## src/rtl/smem_filter_fifo.sv

```systemverilog
// smem_filter_fifo: filters SMEM records by length and occupancy and buffers survivors
// in a first-word-fall-through FIFO, emitting one tlast beat per read (marker if the last record is dropped).
module smem_filter_fifo #(
  parameter int KLS_W = 40,
  parameter int POS_W = 8,
  parameter int DEPTH = 16,
  localparam int REC_W = 3*KLS_W + 2*POS_W,
  localparam int AW = $clog2(DEPTH),
  localparam int LW = AW + 1
) (
  input  logic             clk,
  input  logic             rst_n,
  input  logic             s_axis_tvalid,
  output logic             s_axis_tready,
  input  logic [REC_W-1:0] s_axis_tdata,
  input  logic             s_axis_tlast,
  output logic             m_axis_tvalid,
  input  logic             m_axis_tready,
  output logic [REC_W-1:0] m_axis_tdata,
  output logic             m_axis_tlast,
  output logic             m_axis_tuser,
  input  logic [POS_W-1:0] min_mlen_in,
  input  logic             min_mlen_valid,
  input  logic [KLS_W-1:0] max_occ_in,
  input  logic             max_occ_valid,
  output logic [15:0]      kept_cnt,
  output logic [15:0]      drop_cnt,
  output logic [15:0]      read_cnt,
  output logic [LW-1:0]    level
);
  logic [REC_W+1:0] mem_q [DEPTH];
  logic [REC_W+1:0] head;
  logic [AW-1:0]    wptr_q, wptr_d, rptr_q, rptr_d;
  logic [LW-1:0]    level_q, level_d;
  logic [POS_W-1:0] min_mlen_q, min_mlen_d, qbeg, qend, len;
  logic [KLS_W-1:0] max_occ_q, max_occ_d, s_val;
  logic [15:0]      kept_q, kept_d, drop_q, drop_d, read_q, read_d;
  logic             acc, keep, push, pop;
  always_comb begin
    qend = s_axis_tdata[POS_W-1:0];
    qbeg = s_axis_tdata[2*POS_W-1:POS_W];
    s_val = s_axis_tdata[2*POS_W +: KLS_W];
    len = qend >= qbeg ? qend - qbeg : '0;
    keep = len >= min_mlen_q && s_val != '0 && s_val <= max_occ_q;
    s_axis_tready = rst_n && level_q < LW'(DEPTH);
    acc = s_axis_tvalid && s_axis_tready;
    push = acc && (keep || s_axis_tlast);
    m_axis_tvalid = level_q != '0;
    pop = m_axis_tvalid && m_axis_tready;
    head = mem_q[rptr_q];
    m_axis_tdata = head[REC_W+1:2];
    m_axis_tlast = head[1];
    m_axis_tuser = head[0];
    wptr_d = wptr_q + AW'(push);
    rptr_d = rptr_q + AW'(pop);
    level_d = level_q + LW'(push) - LW'(pop);
    min_mlen_d = min_mlen_valid ? min_mlen_in : min_mlen_q;
    max_occ_d = max_occ_valid ? max_occ_in : max_occ_q;
    kept_d = kept_q + 16'(acc && keep && kept_q != '1);
    drop_d = drop_q + 16'(acc && !keep && drop_q != '1);
    read_d = read_q + 16'(acc && s_axis_tlast && read_q != '1);
    kept_cnt = kept_q;
    drop_cnt = drop_q;
    read_cnt = read_q;
    level = level_q;
  end
  always_ff @(posedge clk) begin
    if (!rst_n) begin
      wptr_q <= '0;
      rptr_q <= '0;
      level_q <= '0;
      min_mlen_q <= POS_W'(19);
      max_occ_q <= KLS_W'(500);
      kept_q <= '0;
      drop_q <= '0;
      read_q <= '0;
    end else begin
      wptr_q <= wptr_d;
      rptr_q <= rptr_d;
      level_q <= level_d;
      min_mlen_q <= min_mlen_d;
      max_occ_q <= max_occ_d;
      kept_q <= kept_d;
      drop_q <= drop_d;
      read_q <= read_d;
    end
  end
  // storage is not reset; a dropped last record becomes an all-zero marker with tuser set
  always_ff @(posedge clk) begin
    if (push) mem_q[wptr_q] <= {keep ? s_axis_tdata : '0, s_axis_tlast, !keep};
  end
endmodule

```

## config.mk

```make
export PLATFORM = asap7
export DESIGN_NAME = smem_filter_fifo
export DESIGN_NICKNAME = d
export VERILOG_FILES = /design/src/rtl/smem_filter_fifo.sv
export SDC_FILE = /design/constraint.sdc
export NUM_CORES = 2
export LEC_CHECK = 0
export BUFFER_PORTS_ARGS = -buffer_cell BUFx2_ASAP7_75t_R
export CAP_MARGIN = 20
export CORE_MARGIN = 0.5
export CORE_UTILIZATION = 56
export CORNER = TC
export CTS_BUF_LIST = BUFx4_ASAP7_75t_R
export DETAILED_ROUTE_END_ITERATION = 10
export PLACE_DENSITY = 0.82
export SLEW_MARGIN = 20
export SYNTH_ARGS = -nofsm -noshare
export SYNTH_HDL_FRONTEND = slang
export SYNTH_SLANG_ARGS = --single-unit
export TNS_END_PERCENT = 5
```

## constraint.sdc

```tcl
# times in ps, capacitances in fF
create_clock -name clk -period 800 [get_ports clk]
set_input_delay 80 -clock clk [delete_from_list [all_inputs] [get_ports clk]]
set_output_delay 80 -clock clk [all_outputs]
set_load 5 [all_outputs]
```

# Yosys cells after proc, flatten, opt, wreduce, memory -nomap -nowiden
# Memories as Yosys holds them, arrays and structs flattened. A register that Yosys moved wholly into a read port is not among the register bits.
# Index checks and enable logic that the tools add are counted.
[totals]
register_bits = 109
ram_bits = 2208
inputBits = 191
out_inout_bits = 193
elab_cells = 45
memories = 1
[memory_table]
columns = ["name", "words", "word_bits", "read_ports", "rd_ports_with_merged_regs", "write_ports", "line", "rtl"]
rows = [
  ["mem_q", 16, 138, 1, 1, 1, "31", "logic [REC_W+1:0] mem_q [DEPTH];"],
]
[classes]
addsub = 8
n_lt_le_gt_ge = 4
n_eq_ne = 3
n_mux = 5
reduce_logical = 16
[op_table]
columns = ["op", "n"]
rows = [
  ["2-to-1 mux 136 bit", 1],
  ["adder 16 x 1 -> 16 bit", 3],
  ["!= test 16 bit, second input constant", 3],
  ["less-or-equal comparator 40 bit", 1],
  ["nonzero test 40 bit", 1],
  [">= comparator 8 bit", 2],
  ["logical AND 1 bit", 12],
  ["adder 4 x 1 -> 4 bit", 2],
  ["2-to-1 mux 8 bit", 1],
  ["subtractor 8 bit", 1],
  ["adder 5 x 1 -> 5 bit", 1],
  ["less-than comparator 5 bit, second input constant", 1],
  ["nonzero test 5 bit", 1],
  ["subtractor 5 x 1 -> 5 bit", 1],
  ["2-to-1 mux 4 bit", 1],
  ["2-to-1 mux 1 bit", 2],
  ["logical NOT 1 bit", 1],
  ["logical OR 1 bit", 1],
]

# Longest topological paths before layout
[logic_depth]
ltp_word = 9
mapped_depth = 19
mapped_depth_nobuf = 17

# Least setup slack after synthesis
# No wires, ideal clock.
[synth_timing]
kind = "input to register"
start = "input s_axis_tdata[0]"
end = "register level_q[2], in the netlist level[2]"
setup_ps = 17.2
arrival_ps = 601.2
required_time_ps = 782.8
path_slack_ps = 181.7
stages = 19
path_buffers = 2
cell_sequence = "INVx1 NAND2x1 FAx1 NOR2x1 AO221x2 AO32x1 AO221x1 AND4x1 AOI221x1 AOI211x1 BUFx6f BUFx6f OA21x2 NAND2x1 AOI21x1 FAx1 XNOR2x2 XNOR2x2 AND2x2"
[synth_between]
elab_chain_len = 9
[synth_lines]
columns = ["item", "line", "rtl"]
rows = [
  ["from (decl)", "15", "input logic [REC_W-1:0] s_axis_tdata,"],
  ["subtractor 8 bit or >= comparator 8 bit (tied branches)", "43", "len = qend >= qbeg ? qend - qbeg : '0;"],
  ["2-to-1 mux 8 bit *", "43", ""],
  [">= comparator 8 bit *", "44", "keep = len >= min_mlen_q && s_val != '0 && s_val <= max_occ_q;"],
  ["logical AND 1 bit * (2 in series)", "44", ""],
  ["logical OR 1 bit *", "47", "push = acc && (keep || s_axis_tlast);"],
  ["logical AND 1 bit *", "47", ""],
  ["adder 5 x 1 -> 5 bit *", "56", "level_d = level_q + LW'(push) - LW'(pop);"],
  ["subtractor 5 x 1 -> 5 bit *", "56", ""],
  ["to (signal assigned)", "80", "level_q <= level_d;"],
  ["to (decl)", "34", "logic [LW-1:0] level_q, level_d;"],
]
# Every way passes the cells marked *; elsewhere a longest branch is shown, timed or not.
# A chain may end at the register's enable or synchronous reset.

==> out/qor.json <==
{
  "share_clk_of_total_power": 0.258,
  "finClkSkew_ps": 18.1,
  "vias_per_cell": 8.30,
  "endpoint_kind": "primary output",
  "critical_path_startpoint_category": "flip-flop",
  "synth_nets": 12907,
  "timing.reg2reg.worst_path_depth": 12,
  "tritoncts": "done",
  "route.detailed.drc": 0,
  "hold_viol": 0,
  "commonest_cells_in_the_netlist": "DFFHQNx1_ASAP7_75t_R (2317), AO21x1_ASAP7_75t_R (1901), NAND2x1_ASAP7_75t_R (1748)",
  "preCtsSetupSlack_ps": 80.3,
  "clock_sink_count": 2317,
  "yosys.cell_types.count": 45,
  "intPower_mw": 6.64,
  "finalSetupTns_ps": 0,
  "postPlaceCellArea_sq_um": 1590,
  "clkTransAtPathRegs_ps": 18,
  "global_route.overflow_total": 0,
  "critical_path_peak_fanout": 73,
  "initial_core_utilization": 0.561,
  "netlist_area_sq_um": 1600,
  "drtPass1Iterations": 6,
  "synth_area_per_cell_sq_um": 0.126,
  "rr_startpoint": "max_occ_q[19]",
  "grt_max_degree": 117,
  "whs_ps": 16.2,
  "layout.nets": 13558,
  "yosysWarningCount": 1,
  "rsz_0062_raised_after_global_routing": "false",
  "sw_power_mw": 3.09,
  "register_share_of_total_power": 0.413,
  "power.combinational.fraction": 0.329,
  "p_leak_nw": 1710,
  "grt_pass1_wl_mm": 59.2,
  "power-per-cell-area_nw_per_um2": 5700,
  "clock_tree.buffer_depth": 4,
  "postCtsSetupRepairBufs": 0,
  "drt_iter0_markers": 2515,
  "cp-endpoint": "m_axis_tdata[79]",
  "area_growth_syn_to_fin_pct": 6.29,
  "fin_area_sq_um": 1710,
  "first_global_vias": 106605,
  "htreeDepth": 5,
  "critPathLaunch": "rptr_q[0]",
  "die_height_um": 54.5,
  "top_area_cells_in_the_synthesized_netlist": "DFFHQNx1_ASAP7_75t_R (42%), AO21x1_ASAP7_75t_R (10%), NAND2x1_ASAP7_75t_R (9.5%), NOR2x1_ASAP7_75t_R (6.9%), OA211x2_ASAP7_75t_R (6.7%)",
  "floorplan.io_pins": 384,
  "floorplan.die_area_sq_um": 2970,
  "hold_path_depth": 5,
  "groute.usage.overall": 0.155,
  "netlist_instances": 12714,
  "final_cell_count_no_fill": 14173,
  "layout-drive-gt1-share": 0.343,
  "layout_setup_ws_ps": 30.2,
  "holdCritStartpoint": "s_axis_tdata[116]",
  "dp_hpwl_mm": 22.8,
  "arrival_time_worst_endpoint_ps": 690,
  "drv.max_cap_violation_count": 0,
  "min_period_ps": 770,
  "synth_top_area_frac": 0.421,
  "yosysTopAreaCell": "DFFHQNx1_ASAP7_75t_R",
  "fmax_ghz": 1.30,
  "peakVddDrop_v": 0.00285,
  "minimum_setup_slack_among_reg_to_reg_paths_ps": 113,
  "worst-slew-pin-transition_ps": 317,
  "setup_violations": 0,
  "min-delay-path-class": "primary input to flip-flop",
  "synthArstFlopShare": 0,
  "min_period_over_period": 0.962,
  "portBuffers": 383,
  "diodes": 0,
  "switching_share": 0.317,
  "die_w_um": 54.5,
  "gp_congestion": 0.569,
  "clkLatencyLatePin_ps": 166,
  "critPathRequiredTime_ps": 720,
  "placedCellCount": 12862,
  "timing.setup.critical_path_class": "flip-flop to primary output",
  "clockRootBuffer": "BUFx4_ASAP7_75t_R",
  "synth-seq-area-share": 0.421,
  "yosys_most_used_dff": "DFFHQNx1_ASAP7_75t_R",
  "postRouteWirelength_mm": 39.8,
  "slew_violations": 0,
  "yosysMostFrequentCell": "DFFHQNx1_ASAP7_75t_R",
  "cts_buffers": 398,
  "postSynthRegisterBits": 2317,
  "placement_rows": 198,
  "max_slew_margin": 0.00877,
  "r2r_end": "mem_q[13][68]",
  "status": "complete, no violations",
  "detail-route-antenna-nets": 0,
  "design.core.area_sq_um": 2860,
  "wl_per_cell_um": 2.81,
  "vias": 117644
}
layout make-up:
type                    count  area, sq um
well taps                 596         17.4
multi-input cells        8337          794
clock inverters            54         4.87
inverters                 925         40.7
repair buffers           1386          116
fillers                 13405         1150
flip-flops and latches   2317          676
clock buffers             558         56.9
state kept, by name, indices dropped and copies added, names as in the netlist:
register and cells:
mem_q 2208, max_occ_q 40, wptr_q 4, drop_cnt 16, kept_cnt 16, level 5, read_cnt 16, min_mlen_q 8
rptr_q 4
repair_timing:
item / 4_1_cts / 5_1_grt
hold endpoints to repair: 2241 / 12
setup endpoints to repair: 0 / 19
hold buffers: 689 / 8
resized for setup: 0 / 1
placed cells by master (no fill, tap or decap), types with 4 or more instances in the layout:
cell type and count:
BUFx10_ASAP7_75t_R 26, AO21x2_ASAP7_75t_R 71, AND4x1_ASAP7_75t_R 23, BUFx3_ASAP7_75t_R 176
INVx2_ASAP7_75t_R 33, OR2x2_ASAP7_75t_R 152, BUFx4_ASAP7_75t_R 558, OR4x1_ASAP7_75t_R 18
INVx4_ASAP7_75t_R 12, INVx5_ASAP7_75t_R 5, XNOR2x2_ASAP7_75t_R 23, MAJx2_ASAP7_75t_R 9
OA211x2_ASAP7_75t_R 925, AOI22x1_ASAP7_75t_R 5, BUFx6f_ASAP7_75t_R 99, NAND3x1_ASAP7_75t_R 6
AND3x1_ASAP7_75t_R 155, AO21x1_ASAP7_75t_R 1901, XNOR2x1_ASAP7_75t_R 4, AND2x2_ASAP7_75t_R 371
AO211x2_ASAP7_75t_R 8, AO221x1_ASAP7_75t_R 14, XOR2x2_ASAP7_75t_R 32, AO31x2_ASAP7_75t_R 6
AND2x4_ASAP7_75t_R 94, INVx1_ASAP7_75t_R 920, DFFHQNx3_ASAP7_75t_R 4, AOI21x1_ASAP7_75t_R 22
AO32x1_ASAP7_75t_R 10, NAND2x1_ASAP7_75t_R 1748, NOR2x1_ASAP7_75t_R 1274, BUFx24_ASAP7_75t_R 5
DFFHQNx1_ASAP7_75t_R 2313, BUFx2_ASAP7_75t_R 1080, OA21x2_ASAP7_75t_R 956, OR5x1_ASAP7_75t_R 14
OAI21x1_ASAP7_75t_R 159, OR3x1_ASAP7_75t_R 306, AO22x1_ASAP7_75t_R 11, AOI211x1_ASAP7_75t_R 4
through the flow:
stage          power (mW)  utilization
2_1_floorplan        6.75            -
3_5_place_dp         7.23        0.557
6_report             9.72        0.597
3_3_place_gp         7.20        0.557
5_1_grt              9.96        0.597
4_1_cts              9.68        0.596
critical path, stage by stage, from the launching register on:
cell	delay [ps]
DFFHQNx3_ASAP7_75t_R	92
BUFx3_ASAP7_75t_R	41
BUFx10_ASAP7_75t_R	37
BUFx24_ASAP7_75t_R	45
BUFx24_ASAP7_75t_R	46
OA211x2_ASAP7_75t_R	78
OR3x1_ASAP7_75t_R	31
AND3x1_ASAP7_75t_R	18
AO21x1_ASAP7_75t_R	26
BUFx2_ASAP7_75t_R	31
power groups by stage:
stage / Clock (mW) / Combinational (mW) / Sequential, mW
2_1_floorplan: 0 / 2.65 / 4.11
3_3_place_gp: 0 / 3.07 / 4.13
3_5_place_dp: 0 / 3.10 / 4.13
4_1_cts: 2.49 / 3.17 / 4.02
5_1_grt: 2.63 / 3.31 / 4.02
6_report: 2.51 / 3.20 / 4.02
kinds of logic after synthesis:
| group | Yosys count | synth area share |
|---|---|---|
| AOI/OAI and AO/OA | 4097 | 0.256 |
| xor gates and xnor gates | 59 | 0.00593 |
| adders and majority gates | 11 | 0.000990 |
| buffers and inverters | 2060 | 0.0842 |
| DFF | 2317 | 0.421 |
| and+or+nand+nor | 4170 | 0.232 |
layer usage:
| metal | wire, um | up-vias | global-route usage | part of all wire |
|---|---|---|---|---|
| M3 | 19200 | 9803 | 0.319 | 0.48 |
| M4 | 6240 | 1133 | 0.0385 | 0.16 |
| M2 | 13200 | 63379 | 0.369 | 0.33 |
| M1 | - | 43309 | - | - |
| M5 | 1160 | 18 | 0.0306 | 0.029 |
| M7 | 0 | - | 0 | 0 |
| M6 | 20 | 2 | 0.000416 | 0.00050 |
worst min-delay path by stage:
stage	endpoint	slack, ps
finish	mem_q[12][118]	16
floorplan	kept_cnt[15]	52
CTS	mem_q[15][104]	0.2
detailed placement	kept_cnt[15]	55
global placement	kept_cnt[15]	54
global route	mem_q[6][56]	0.01
(Power assumes the default switching activity.)
